**config.mk**
```make
export PLATFORM = ihp-sg13g2
export DESIGN_NAME = pipe_hazard_ctrl
export DESIGN_NICKNAME = d
export VERILOG_FILES = /design/src/rtl/pipe_hazard_ctrl.sv
export SDC_FILE = /design/constraint.sdc
export NUM_CORES = 1
export LEC_CHECK = 0
export BUFFER_PORTS_ARGS = -buffer_cell sg13g2_buf_4
export CORE_MARGIN = 20
export CORE_UTILIZATION = 58
export DETAILED_ROUTE_END_ITERATION = 7
export PLACE_DENSITY = 0.93
export SETUP_SLACK_MARGIN = 0.2
export SLEW_MARGIN = 20
export SYNTH_ARGS = -nofsm -noshare
export SYNTH_HDL_FRONTEND = slang
export SYNTH_SLANG_ARGS = --single-unit
```
**constraint.sdc**
```tcl
create_clock -name clk -period 2.27 [get_ports clk]
set_clock_uncertainty 0.1 [all_clocks]
set_input_delay 0 -clock clk [delete_from_list [all_inputs] [get_ports clk]]
set_output_delay 0 -clock clk [all_outputs]
set_load 0.01 [all_outputs]
```
**src/rtl/pipe_hazard_ctrl.sv**
```systemverilog
// Stall/flush sequencer for the r200 5-stage pipeline: arbitrates memory wait,
// EX redirect and load-use hazards, and keeps stall/flush/timeout statistics.
module pipe_hazard_ctrl #(
  parameter int unsigned MEMWAIT_MAX = 15,
  parameter int unsigned CNT_W       = 16
) (
  input  logic             clk,
  input  logic             rst,
  input  logic             id_valid,
  input  logic [4:0]       id_rs1addr,
  input  logic [4:0]       id_rs2addr,
  input  logic             id_uses_rs1,
  input  logic             id_uses_rs2,
  input  logic             ex_valid,
  input  logic             ex_isload,
  input  logic             ex_regwr,
  input  logic [4:0]       ex_rdaddr,
  input  logic             ex_redirect,
  input  logic             dmem_req,
  input  logic             dmem_ready,
  output logic             pc_hold,
  output logic             ifid_hold,
  output logic             ifid_flush,
  output logic             idex_hold,
  output logic             idex_bubble,
  output logic             exmem_hold,
  output logic [1:0]       state,
  output logic [CNT_W-1:0] stall_cnt,
  output logic [CNT_W-1:0] flush_cnt,
  output logic             mem_timeout
);

  typedef enum logic [1:0] {
    RUN     = 2'd0,
    MEMWAIT = 2'd1,
    FLUSH   = 2'd2
  } state_t;

  localparam logic [7:0]       WAIT_MAX = 8'(MEMWAIT_MAX);
  localparam logic [CNT_W-1:0] CNT_MAX  = {CNT_W{1'b1}};

  state_t     cur_state;
  state_t     nxt_state;
  logic [7:0] wait_cnt;
  logic       mem_stall;
  logic       lu_hazard;
  logic       rs1_match;
  logic       rs2_match;
  logic       redirect_take;

  assign mem_stall = dmem_req & ~dmem_ready;
  assign rs1_match = id_uses_rs1 & (id_rs1addr == ex_rdaddr);
  assign rs2_match = id_uses_rs2 & (id_rs2addr == ex_rdaddr);
  assign lu_hazard = id_valid & ex_valid & ex_isload & ex_regwr &
                     (ex_rdaddr != 5'd0) & (rs1_match | rs2_match);
  assign state     = cur_state;

  // Hazard arbitration: memory wait beats redirect beats load-use beats FLUSH cleanup.
  always_comb begin
    pc_hold       = 1'b0;
    ifid_hold     = 1'b0;
    ifid_flush    = 1'b0;
    idex_hold     = 1'b0;
    idex_bubble   = 1'b0;
    exmem_hold    = 1'b0;
    redirect_take = 1'b0;
    nxt_state     = RUN;
    if (rst) begin
      nxt_state = RUN;
    end else if (mem_stall) begin
      pc_hold    = 1'b1;
      ifid_hold  = 1'b1;
      idex_hold  = 1'b1;
      exmem_hold = 1'b1;
      // A pending wrong-path discard must survive the freeze.
      nxt_state  = (cur_state == FLUSH) ? FLUSH : MEMWAIT;
    end else if (ex_redirect) begin
      ifid_flush    = 1'b1;
      idex_bubble   = 1'b1;
      redirect_take = 1'b1;
      nxt_state     = FLUSH;
    end else if (lu_hazard) begin
      pc_hold     = 1'b1;
      ifid_hold   = 1'b1;
      idex_bubble = 1'b1;
      nxt_state   = RUN;
    end else if (cur_state == FLUSH) begin
      // Second wrong-path fetch, due to the one-cycle fetch latency.
      ifid_flush = 1'b1;
      nxt_state  = RUN;
    end else begin
      nxt_state = RUN;
    end
  end

  // State register, saturating performance counters and memory-wait watchdog.
  always_ff @(posedge clk) begin
    if (rst) begin
      cur_state   <= RUN;
      stall_cnt   <= '0;
      flush_cnt   <= '0;
      wait_cnt    <= 8'd0;
      mem_timeout <= 1'b0;
    end else begin
      cur_state <= nxt_state;
      if (pc_hold && (stall_cnt != CNT_MAX)) begin
        stall_cnt <= stall_cnt + {{(CNT_W-1){1'b0}}, 1'b1};
      end
      if (redirect_take && (flush_cnt != CNT_MAX)) begin
        flush_cnt <= flush_cnt + {{(CNT_W-1){1'b0}}, 1'b1};
      end
      if ((cur_state == MEMWAIT) && (nxt_state != MEMWAIT)) begin
        wait_cnt <= 8'd0;
      end else if ((cur_state == MEMWAIT) && mem_stall && (wait_cnt != 8'hFF)) begin
        wait_cnt <= wait_cnt + 8'd1;
        if ((wait_cnt + 8'd1) == WAIT_MAX) begin
          mem_timeout <= 1'b1;
        end
      end
    end
  end

endmodule

```
**ihp-sg13g2_excerpts/config.mk**
```make
# Excerpt of ihp-sg13g2/config.mk
# A value set with ?= is a default, which the design's own settings replace.
export DONT_USE_CELLS += \
sg13g2_lgcp_1 \
sg13g2_sighold \
sg13g2_slgcp_1 \
sg13g2_dfrbp_2
export CORE_MARGIN ?= 17.5
export PLACE_DENSITY ?= 0.65
export MIN_ROUTING_LAYER    ?= Metal2
export MAX_ROUTING_LAYER    ?= Metal5
```
**ihp-sg13g2_excerpts/tech.lef**
```lef
# Excerpt of ihp-sg13g2/lef/sg13g2_tech.lef
LAYER Metal2
  TYPE ROUTING ;
  DIRECTION VERTICAL ;
  PITCH 0.48 ;
  WIDTH 0.20 ;
END Metal2
LAYER Metal3
  TYPE ROUTING ;
  DIRECTION HORIZONTAL ;
  PITCH 0.42 ;
  WIDTH 0.20 ;
END Metal3
LAYER Metal4
  TYPE ROUTING ;
  DIRECTION VERTICAL ;
  PITCH 0.48 ;
  WIDTH 0.20 ;
END Metal4
LAYER Metal5
  TYPE ROUTING ;
  DIRECTION HORIZONTAL ;
  PITCH 0.42 ;
  WIDTH 0.20 ;
END Metal5
# Excerpt of ihp-sg13g2/lef/sg13g2_stdcell.lef
SITE CoreSite
  CLASS CORE ;
  SIZE 0.48 BY 3.78 ;
END CoreSite
```
**ihp-sg13g2_excerpts/setRC.tcl**
```tcl
# Excerpt of ihp-sg13g2/setRC.tcl
# kohm/um and pF/um, for estimates until the routed wires are extracted.
set_layer_rc -layer Metal2 -resistance 2.53519E-03 -capacitance 1.69121E-04
set_layer_rc -layer Metal3 -resistance 1.54329E-03 -capacitance 1.82832E-04
set_layer_rc -layer Metal4 -resistance 6.31424E-04 -capacitance 1.66454E-04
set_layer_rc -layer Metal5 -resistance 6.84051E-04 -capacitance 8.57431E-05
set_wire_rc -signal -resistance 2.07259E-03 -capacitance 1.73072E-04
set_wire_rc -clock -resistance 2.48603E-03 -capacitance 1.44812E-04
```
**ihp-sg13g2_excerpts/cells.lib**
```liberty
/* An excerpt, not the whole library; the values are those that the flow read. It holds, for a
   selection of cell families, the type with the most instances after synthesis of the first run.
   Some cells of the worst setup path after synthesis of the first run are included. Delay tables
   are given for some arcs of that path, cut to the rows and columns near its slews and loads. Where
   several tables fit an arc's edges, the slowest sets its delay; tables that set no delay on this
   path are left out. Other cells, attributes and tables are omitted. */
/* ihp-sg13g2/lib/sg13g2_stdcell_typ_1p20V_25C.lib */
library (sg13g2_stdcell_typ_1p20V_25C) {
  delay_model : table_lookup;
  capacitive_load_unit (1,pf);
  leakage_power_unit : "1pW";
  time_unit : "1ns";
  voltage_unit : "1V";
  nom_temperature : 25;
  nom_voltage : 1.2;
  operating_conditions (sg13g2_stdcell_typ_1p20V_25C) {
    process : 1;
    temperature : 25;
    voltage : 1.2;
  }
  lu_table_template (TIMING_DELAY_7x7ds1) {
    variable_1 : input_net_transition;
    variable_2 : total_output_net_capacitance;
  }
  cell (sg13g2_and4_2) {
    area : 16.3296;
    pin (X) {
      direction : "output";
      function : "(A*B*C*D)";
      timing () {
        related_pin : "D";
        timing_sense : positive_unate;
        timing_type : combinational;
        cell_rise (TIMING_DELAY_7x7ds1) {
          index_1 ("0.0186, 0.0966");
          index_2 ("0.001, 0.0468");
          values ( \
            "0.16799, 0.266941", \
            "0.1966, 0.295924" \
          );
        }
      }
    }
    pin (A) {
      direction : "input";
      capacitance : 0.00237367;
    }
    pin (B) {
      direction : "input";
      capacitance : 0.00249258;
    }
    pin (C) {
      direction : "input";
      capacitance : 0.00249039;
    }
    pin (D) {
      direction : "input";
      capacitance : 0.0024971;
    }
  }
  cell (sg13g2_dfrbpq_1) {
    area : 48.9888;
    cell_leakage_power : 510.516;
    pin (Q) {
      direction : "output";
      function : "IQ";
    }
    pin (CLK) {
      direction : "input";
      capacitance : 0.00276968;
    }
    pin (D) {
      direction : "input";
      capacitance : 0.00141962;
    }
    pin (RESET_B) {
      direction : "input";
      capacitance : 0.00508666;
    }
    ff (IQ,IQN) {
      clear : "RESET_B'";
      clocked_on : "CLK";
      next_state : "D";
    }
  }
  cell (sg13g2_inv_1) {
    area : 5.4432;
    cell_leakage_power : 63.0032;
    pin (Y) {
      direction : "output";
      function : "!(A)";
    }
    pin (A) {
      direction : "input";
      capacitance : 0.00286745;
    }
  }
  cell (sg13g2_nand4_1) {
    area : 10.8864;
    pin (Y) {
      direction : "output";
      function : "!(A*B*C*D)";
      timing () {
        related_pin : "C";
        timing_sense : negative_unate;
        timing_type : combinational;
        cell_fall (TIMING_DELAY_7x7ds1) {
          index_1 ("0.0186, 0.0966");
          index_2 ("0.001, 0.0234");
          values ( \
            "0.0791897, 0.257114", \
            "0.10484, 0.287102" \
          );
        }
      }
    }
    pin (A) {
      direction : "input";
      capacitance : 0.00287103;
    }
    pin (B) {
      direction : "input";
      capacitance : 0.00301034;
    }
    pin (C) {
      direction : "input";
      capacitance : 0.00302907;
    }
    pin (D) {
      direction : "input";
      capacitance : 0.00299934;
    }
  }
  cell (sg13g2_nor2_1) {
    area : 7.2576;
    cell_leakage_power : 82.9235;
    pin (Y) {
      direction : "output";
      function : "!(A+B)";
      timing () {
        related_pin : "B";
        timing_sense : negative_unate;
        timing_type : combinational;
        cell_rise (TIMING_DELAY_7x7ds1) {
          index_1 ("0.0186, 0.0966, 0.174");
          index_2 ("0.001, 0.0234");
          values ( \
            "0.0354437, 0.167884", \
            "0.0583183, 0.203188", \
            "0.0706742, 0.236449" \
          );
        }
      }
    }
    pin (A) {
      direction : "input";
      capacitance : 0.00304068;
    }
    pin (B) {
      direction : "input";
      capacitance : 0.00291906;
    }
  }
  cell (sg13g2_xnor2_1) {
    area : 14.5152;
    pin (Y) {
      direction : "output";
      function : "!(A^B)";
      timing () {
        related_pin : "B";
        timing_sense : positive_unate;
        timing_type : combinational;
        when : "A";
        cell_fall (TIMING_DELAY_7x7ds1) {
          index_1 ("0.0186, 0.0966");
          index_2 ("0.001, 0.0234");
          values ( \
            "0.0719399, 0.16319", \
            "0.103958, 0.197621" \
          );
        }
      }
    }
    pin (A) {
      direction : "input";
      capacitance : 0.00562179;
    }
    pin (B) {
      direction : "input";
      capacitance : 0.00508831;
    }
  }
}
```
## After elaboration in Yosys (flattened, before gate mapping)

Cells that the tools add are included.

| operators by class | value |
|---|---|
| $add $sub $neg | 3 |
| equal/unequal tests | 9 |
| mux-type cells | 21 |
| bitwise gates (word level) | 11 |
| reductions and logical operators | 8 |

Operators by type and width:

| operator | count |
|---|---|
| $add 16x1->16 const B | 2 |
| $ne 16x16->1 const B | 2 |
| $mux 1 | 17 |
| $eq 5x5->1 | 2 |
| $add 8x1->8 const B | 1 |
| $and 1x1->1 | 8 |
| $eq 8x4->1 const B | 1 |
| $mux 2 | 4 |
| $ne 8x8->1 const B | 1 |
| $logic_and 1x1->1 | 5 |
| $reduce_bool 5->1 | 1 |
| $reduce_and 3->1 | 1 |
| $eq 2x1->1 const B | 1 |
| $eq 2x2->1 const B | 1 |
| $ne 2x1->1 const B | 1 |
| $not 1->1 | 2 |
| $reduce_or 2->1 | 1 |
| $or 1x1->1 | 1 |

| storage, ports and cells | value |
|---|---|
| register bits after elaboration | 43 |
| input bits | 26 |
| output and inout port bits | 41 |
| word-level logic and storage cells | 57 |

## Longest topological paths before layout

Gate-level depths: netlist of the first run.

| logic depth | value |
|---|---|
| depth in word-level cells | 10 |
| mapped depth | 8 |
| gate-level depth less buffers | 6 |

## Worst setup path before layout of the first run

Ideal clock, no wire load.

| timing | value |
|---|---|
| path kind | reg2reg |
| start point | register flush_cnt[0] |
| end point | register flush_cnt[12] |
| setup time | 0.122 ns |
| arrival | 1.115 ns |
| data required time | 2.048 ns |
| slack | 0.932 ns |
| cell stages (with the launch flop) | 7 |
| buffers on the path | 0 |
| clock period less this slack | 1.338 ns |
| path through | dfrbpq_1 > and3_2 > and4_2 > nand4_1 > and4_1 > xnor2_1 > nor2_1 |

| on the way | value |
|---|---|
| longest elaborated chain between the ends | 2 |
| elaborated cells between the ends (all ways) | 3 |
| classes of those cells | add/sub (1); eq/ne (1); reduce/logical (1) |

RTL lines:

| what | RTL line | text |
|---|---|---|
| start: declaration | 29 | `output logic [CNT_W-1:0] flush_cnt,` |
| start signal: assignment | 110 | `flush_cnt <= flush_cnt + {{(CNT_W-1){1'b0}}, 1'b1};` |
| branches (longest 2 deep; another with $add 16x1->16) | - |  |

Several ways; the timed one is not identified.
A chain may end at the register's enable or synchronous reset.

## Worst setup path in the final report of the first run

| timing | value |
|---|---|
| start point | input port rst |
| end point | register stall_cnt[14] |

| on the way | value |
|---|---|
| longest elaborated chain between the ends | 2 |

RTL lines:

| what | RTL line | text |
|---|---|---|
| start: declaration | 8 | `input logic rst,` |
| $mux 1 | 68 | `if (rst) begin` |
| $logic_and 1x1->1 | 106 | `if (pc_hold && (stall_cnt != CNT_MAX)) begin` |
| end signal: assignment | 107 | `stall_cnt <= stall_cnt + {{(CNT_W-1){1'b0}}, 1'b1};` |
| end: declaration | 28 | `output logic [CNT_W-1:0] stall_cnt,` |

Several ways; a longest one is shown, not always the timed one.

## Use of the excerpt's cells after synthesis of the first run

Cells by type:

| cell | count | area (um^2) |
|---|---|---|
| dfrbpq_1 | 43 | 2106.5 |
| nor2_1 | 38 | 275.8 |
| inv_1 | 21 | 114.3 |
| xnor2_1 | 14 | 203.2 |
| nand4_1 | 10 | 108.9 |
| and4_2 | 2 | 32.7 |
| other types (27) | 151 | 1600.3 |
| total | 279 | 4441.6 |

## Worst setup path after synthesis of the first run, arc by arc

Ideal clock, no wire load.

| launch | value |
|---|---|
| path kind | reg2reg |
| clock arrival at the launching flip-flop | 0.0000 ns |

Arc by arc:

| cell | pins | transitions | input slew (ns) | output load (pF) | cell delay (ns) | output arrival (ns) |
|---|---|---|---|---|---|---|
| dfrbpq_1 | CLK -> Q | rise -> rise | 0.0000 | 0.0242 | 0.2147 | 0.2147 |
| and3_2 | B -> X | rise -> rise | 0.1063 | 0.0117 | 0.1778 | 0.3925 |
| and4_2 | D -> X | rise -> rise | 0.0513 | 0.0137 | 0.2074 | 0.5999 |
| nand4_1 | C -> Y | rise -> fall | 0.0634 | 0.0169 | 0.2223 | 0.8222 |
| and4_1 | C -> X | fall -> fall | 0.2213 | 0.0051 | 0.1616 | 0.9838 |
| xnor2_1 | B -> Y | fall -> fall | 0.0346 | 0.0028 | 0.0861 | 1.0698 |
| nor2_1 | B -> Y | fall -> rise | 0.0448 | 0.0014 | 0.0456 | 1.1155 |

| end of the path | value |
|---|---|
| arrival | 1.1155 ns |
| data required time | 2.0478 ns |
| slack | 0.9323 ns |

==> flow_summary.json, run 1 <==
{
  "status": "finished clean",
  "pwr-share-seq": 0.712,
  "drt_first_iter_violations": 138,
  "clkSlewWorstSetupHoldPaths_ns": 0.05,
  "share_clk_of_total_power": 0.221,
  "antenna_left": 0,
  "highest_layer": "Metal4",
  "drc": 0,
  "placement.setup.worst_slack_ns": 0.6592,
  "portBuffers": 66,
  "global_route.overflow_total": 0,
  "tot_gr_track_use": 0.08081,
  "crit_path_start_kind": "primary input",
  "timing.hold.ws_ns": 0.01676,
  "timing.final.ws_setup_ns": 0.7409,
  "critical_path.n_buffers_inverters": 3,
  "design.core.area_um2": 7225,
  "netlist_top_cells_area": "sg13g2_dfrbpq_1 47%, sg13g2_nor2_1 6.2%, sg13g2_xor2_1 4.9%",
  "ys_types": 33,
  "hold_viol_final": 0,
  "cpMaxStageDelayCell": "sg13g2_dlygate4sd3_1",
  "worst_path_largest_cell_delay_ns": 0.36,
  "sequential_share_of_the_synthesized_area": 0.4743,
  "metal4RoutedLength_um": 226,
  "clkLatencyLatePin_ns": 0.23,
  "grt_antenna_before_repair": 0,
  "max_cap_violations": 0,
  "final_cell_utilization_of_the_core": 0.8104,
  "postSynthRegisterBits": 43,
  "wirelength_um": 9212,
  "cts_tree": "done",
  "nWellTaps": 0,
  "syn_area_per_cell_um2": 15.92,
  "p_comb_frac": 0.067,
  "static_leakage_nw": 122.4,
  "synth_top_area_share": 0.4743,
  "commonest_cells_after_routing_fill_and_taps_aside": "75 x sg13g2_buf_4, 43 x sg13g2_dfrbpq_1, 43 x sg13g2_tiehi",
  "place.gp.congestion": 0.4850,
  "slew_headroom": 0.8698,
  "post-cts-setup-buffers": 0,
  "cts_made_buffers": 9,
  "wire_length_of_the_first_global_routing_pass_um": 14510,
  "die_width_um": 127.5,
  "mostFrequentLayoutCell": "sg13g2_buf_4",
  "clock_sink_count": 43,
  "finalSetupViolations": 0,
  "max_slew_violation_count": 0,
  "synthesis.instances": 279,
  "area_growth_syn_to_layout_pct": 31.82,
  "fp.dieArea_um2": 16260,
  "pin_count": 67,
  "critPathTopFamily": "buffers and inverters",
  "maxClockFrequency_mhz": 654.0,
  "drt-pass1-iter-count": 4,
  "post_cts_resized": 0,
  "antenna_cells_inserted": 0,
  "power_switching_share": 0.1516,
  "std_cell_rows": 22,
  "power.density_cell_area_nw_per_um2": 247.8,
  "hold_removal_path_class": "primary input to register",
  "detailedPlacementHpwl_um": 7391,
  "timing.final.crit_period_ns": 1.529,
  "detail_route.wirelength.metal2_um": 5827,
  "maximum_number_of_pins_on_one_net_before_global_route_repair": 9,
  "grt_setup_unrepaired": "no",
  "timing.final.crit_share": 0.6736,
  "htree_levels": 3,
  "required_ns": 2.25,
  "drt-wirelength-per-cell_um": 22.97,
  "cell_internal_power_mw": 1.231,
  "placed_cells_incl_taps": 385,
  "setup_tns_final_ns": 0,
  "maximum_resistive_drop_on_vdd_uv": 2994,
  "power_switching_uw": 220.0,
  "endpoint_kind": "register",
  "die_y_um": 127.5,
  "root_buffer_cell": "sg13g2_buf_4",
  "critPathKind": "primary input to register",
  "route.vias.total": 2261,
  "syn-cell-area_um2": 4442,
  "layout-drive-gt1-share": 0.2020,
  "critical_path.cell_chain": "dlygate4sd3_1 > buf_4 > nand3b_1 > o21ai_1 > buf_1 > nand4_1 > a221oi_1",
  "post_drt_via_cell_ratio": 5.638,
  "wl_metal3_um": 3158,
  "critPathArrivalTime_ns": 1.51,
  "critical_path.max_fanout": 8,
  "max-clock-path-buffers": 2,
  "worst-slew-pin-transition_ns": 0.3265,
  "layoutNonFillerInstCount": 401,
  "number_of_nets_in_the_layout": 424,
  "initial_core_util": 0.6148,
  "post-synth-top-area-cell": "sg13g2_dfrbpq_1",
  "number_of_max_fanout_violations_in_the_final_report": 0,
  "vias_in_the_first_global_route": 2231,
  "yosysWarningCount": 1
}
[state kept, by name (all words and copies together), names as in the netlist]
signal,cells
flush_cnt,16
mem_timeout,1
stall_cnt,16
state,2
wait_cnt,8
[worst min-delay path, cell delays in order]
cell and delay (ns):
sg13g2_buf_4 0.07, sg13g2_nor2b_1 0.08, sg13g2_nand2b_1 0.11, sg13g2_nor2_1 0.05
[per-layer routing]
metal   vias up  GRT usage
Metal1     1181          -
Metal2     1030     0.2431
Metal3       50    0.09907
Metal4        0          0
Metal5        -          0
[repair_timing]
| action | in CTS | in global routing |
|---|---|---|
| hold buffers | 2 | 0 |
| endpoints found under the setup margin | 0 | 0 |
| endpoints found under the hold margin | 3 | 0 |
[power groups by stage]
stage | logic (mW) | registers (mW) | clock network (mW)
detailed placement | 0.0928 | 1.05 | 0
global placement | 0.0892 | 1.05 | 0
floorplan | 0.0446 | 1.05 | 0
global route | 0.106 | 1.03 | 0.363
CTS | 0.0954 | 1.03 | 0.328
finish | 0.0968 | 1.03 | 0.321
[final timing paths]
path / start / end / slack, ns / cells past startpoint
worst max register to register: flush_cnt[0]$_SDFFE_PP0P_ / flush_cnt[12]$_SDFFE_PP0P_ / 0.75 / 6
worst max-delay path: rst / stall_cnt[14]$_SDFFE_PP0P_ / 0.74 / 7
worst min-delay path: dmem_ready / state[0]$_SDFF_PP0_ / 0.02 / 4
worst min register to register: mem_timeout$_SDFFE_PP0P_ / mem_timeout$_SDFFE_PP0P_ / 0.19 / 2
[cell families after synthesis]
family          after synthesis  synth area share
simple gates                139            0.2888
flops                        43            0.4743
buf+inv                      33           0.05106
compound gates               30           0.07311
xor+xnor                     29           0.09477
mux                           4           0.01634
other cells                   1          0.001634
[Yosys cell counts (all sizes together)]
library cell / n
nor4: 8
xor2: 15
nor2b: 5
o21ai: 4
a22oi: 1
nand3b: 1
dfrbpq: 43
inv: 21
mux2: 4
a21oi: 13
nand4: 10
and4: 7
nand2b: 8
nor3: 16
xnor2: 14
buf: 12
nand2: 19
tiehi: 1
or2: 2
a221oi: 4
and2: 4
and3: 5
a21o: 8
or3: 1
nor2: 38
nand3: 15
[cell type report]
cell class / count / area [um^2]
sequential: 43 / 2107
timing repair buffer: 78 / 1063
clock inverter: 5 / 27.22
inverter: 21 / 114.3
fill: 296 / 1370
clock buffer: 9 / 130.6
tie: 43 / 312.1
multi-input combinational: 202 / 2101
[stage by stage]
stage	instance area, um^2	power, mW
floorplan	4746	1.091
global placement	5665	1.136
detailed placement	5665	1.139
CTS	5855	1.456
global route	5855	1.501
finish	5855	1.451
Note: power is estimated with default switching activity, not from simulation.
==> run 2, diff against run 1 <==
CORE_UTILIZATION = 49   (was 58)
PLACE_DENSITY = 0.84   (was 0.93)
clock period = 1.3 ns   (was 2.27 ns; I/O delays follow)
==> flow_summary.json, run 2 (synthesis results as in run 1) <==
{
  "status": "finished, violations left",
  "failing_checks": "hold timing, setup timing",
  "metal4RoutedLength_um": 339,
  "mostFrequentLayoutCell": "sg13g2_buf_4",
  "layout-drive-gt1-share": 0.3211,
  "nWellTaps": 0,
  "cts_made_buffers": 9,
  "drc": 0,
  "std_cell_rows": 24,
  "global_route.overflow_total": 0,
  "design.core.area_um2": 8622,
  "detailedPlacementHpwl_um": 7581,
  "detail_route.wirelength.metal2_um": 6706,
  "wire_length_of_the_first_global_routing_pass_um": 15600,
  "maxClockFrequency_mhz": 766.0,
  "final_cell_utilization_of_the_core": 0.7685,
  "crit_path_start_kind": "register",
  "critPathKind": "register to register",
  "die_width_um": 135.2,
  "vias_in_the_first_global_route": 2438,
  "number_of_max_fanout_violations_in_the_final_report": 0,
  "slew_headroom": 0.9020,
  "route.vias.total": 2490,
  "clkLatencyLatePin_ns": 0.23,
  "htree_levels": 3,
  "maximum_number_of_pins_on_one_net_before_global_route_repair": 9,
  "place.gp.congestion": 0.4931,
  "number_of_nets_in_the_layout": 485,
  "critPathArrivalTime_ns": 1.33,
  "required_ns": 1.32,
  "setup_tns_final_ns": -0.005485,
  "fp.dieArea_um2": 18280,
  "max_slew_violation_count": 0,
  "critical_path.max_fanout": 3,
  "timing.reg2reg.worst_path_depth": 8,
  "antenna_cells_inserted": 0,
  "hold_viol_final": 1,
  "setup.reg_to_reg.worst_slack_ns": -0.005,
  "largestRegisters": "flush_cnt x16, stall_cnt x16, wait_cnt x8",
  "maximum_resistive_drop_on_vdd_uv": 3468,
  "worst-slew-pin-transition_ns": 0.2457,
  "area_growth_syn_to_layout_pct": 49.18,
  "clock_sink_count": 43,
  "pin_count": 67,
  "clkSlewWorstSetupHoldPaths_ns": 0.05,
  "min_path_cells": 3,
  "power.density_cell_area_nw_per_um2": 390.8,
  "drt_first_iter_violations": 183,
  "drt-wirelength-per-cell_um": 22.52,
  "max-clock-path-buffers": 2,
  "die_y_um": 135.2,
  "critical_path.cell_chain": "nand4_1 > or2_1 > buf_1 > nor3_2 > buf_2 > nor2_2 > nand3_1 > mux2_1",
  "timing.final.ws_setup_ns": -0.005485,
  "drt-pass1-iter-count": 4,
  "grt_antenna_before_repair": 0,
  "timing.final.crit_share": 1.004,
  "endpoint_kind": "register",
  "static_leakage_nw": 172.3,
  "worst_path_largest_cell_delay_ns": 0.20,
  "root_buffer_cell": "sg13g2_buf_4",
  "initial_core_util": 0.5152,
  "wirelength_um": 10450,
  "holdCritStartpoint": "rst",
  "cpMaxStageDelayCell": "sg13g2_dfrbpq_2",
  "finalSetupViolations": 1,
  "tot_gr_track_use": 0.07775,
  "hold_removal_path_class": "primary input to register",
  "portBuffers": 66,
  "crit-reg2reg-launch": "stall_cnt[4]$_SDFFE_PP0P_",
  "max_cap_violations": 0,
  "timing.hold.ws_ns": -0.001207,
  "wl_metal3_um": 3396,
  "antenna_left": 0,
  "grt_setup_unrepaired": "yes",
  "post_drt_via_cell_ratio": 5.366,
  "timing.rr.end": "stall_cnt[7]$_SDFFE_PP0P_",
  "commonest_cells_after_routing_fill_and_taps_aside": "75 x sg13g2_buf_4, 58 x sg13g2_buf_1, 43 x sg13g2_tiehi",
  "power_total_mw": 2.590,
  "min_delay_worst_endpoint": "wait_cnt[1]$_SDFFE_PP0P_",
  "timing.final.crit_period_ns": 1.305,
  "cts_tree": "done"
}
[run 2: cell types whose count changed in the layout (fill, tap and decap cells not counted), moves of 4 or more]
cell	before	now
sg13g2_buf_1	10	58
sg13g2_dfrbpq_1	43	26
sg13g2_dfrbpq_2	0	17
sg13g2_buf_2	0	11
sg13g2_nor3_1	14	3
sg13g2_nor3_2	2	13
sg13g2_nor2_1	38	30
sg13g2_nor2_2	0	8
sg13g2_buf_8	0	4
sg13g2_nand2_1	19	15
sg13g2_nand2_2	0	4
sg13g2_nor4_1	7	3
sg13g2_nor4_2	1	5
[run 2: layer usage]
layer,vias up,GRT usage,part of all wire
Metal1,1306,-,-
Metal3,74,0.09371,0.32
Metal2,1106,0.2356,0.64
Metal5,-,0,0.00086
Metal4,4,0,0.032
[run 2: per-stage QoR]
step | cell area [um^2] | setup WS, ns | instances
floorplan | 4854 | 0.05766 | 321
global route | 6626 | -0.06662 | 464
CTS | 6425 | 0.05615 | 452
detailed placement | 5920 | -0.03904 | 407
finish | 6626 | -0.005485 | 464
global placement | 5920 | 0.02159 | 407
[run 2: how the worst max path moves through the flow]
stage / depth (start not counted) / endpoint / start
2_1_floorplan: 6 / flush_cnt[12]$_SDFFE_PP0P_ / flush_cnt[1]$_SDFFE_PP0P_
3_3_place_gp: 9 / stall_cnt[7]$_SDFFE_PP0P_ / ex_rdaddr[0]
3_5_place_dp: 8 / stall_cnt[14]$_SDFFE_PP0P_ / ex_rdaddr[4]
4_1_cts: 6 / flush_cnt[9]$_SDFFE_PP0P_ / flush_cnt[1]$_SDFFE_PP0P_
5_1_grt: 8 / stall_cnt[7]$_SDFFE_PP0P_ / stall_cnt[7]$_SDFFE_PP0P_
6_report: 8 / stall_cnt[7]$_SDFFE_PP0P_ / stall_cnt[4]$_SDFFE_PP0P_
[run 2: worst max-delay path: cells and delay by family, from the launching register on]
kind                   cells  cell delay [ns]
multiplexers               1             0.15
flip-flops                 1             0.20
buffers and inverters      2             0.21
AND/OR/NAND/NOR            5             0.53
[run 2: repair_timing]
action                                  CTS  global route
setup buffers                            27            12
resized for setup                        25            23
pin swaps                                23            26
hold buffers                              2             0
cloned                                    0             0
endpoints found under the setup margin   38            43
endpoints found under the hold margin     3             0
[run 2: cell type report]
class / count / area [um^2]
clock inverters: 5 / 27.22
fillers: 364 / 1996
repair buffers: 139 / 1589
tie cells: 43 / 312.1
multi-input cells: 202 / 2301
clock buffers: 11 / 145.2
flip-flops and latches: 43 / 2137
inverters: 21 / 114.3
[run 2: where the power goes]
group | internal [mW] | switching [mW]
Clock | 0.283 | 0.313
Sequential | 1.80 | 0.00465
Combinational | 0.0965 | 0.0922
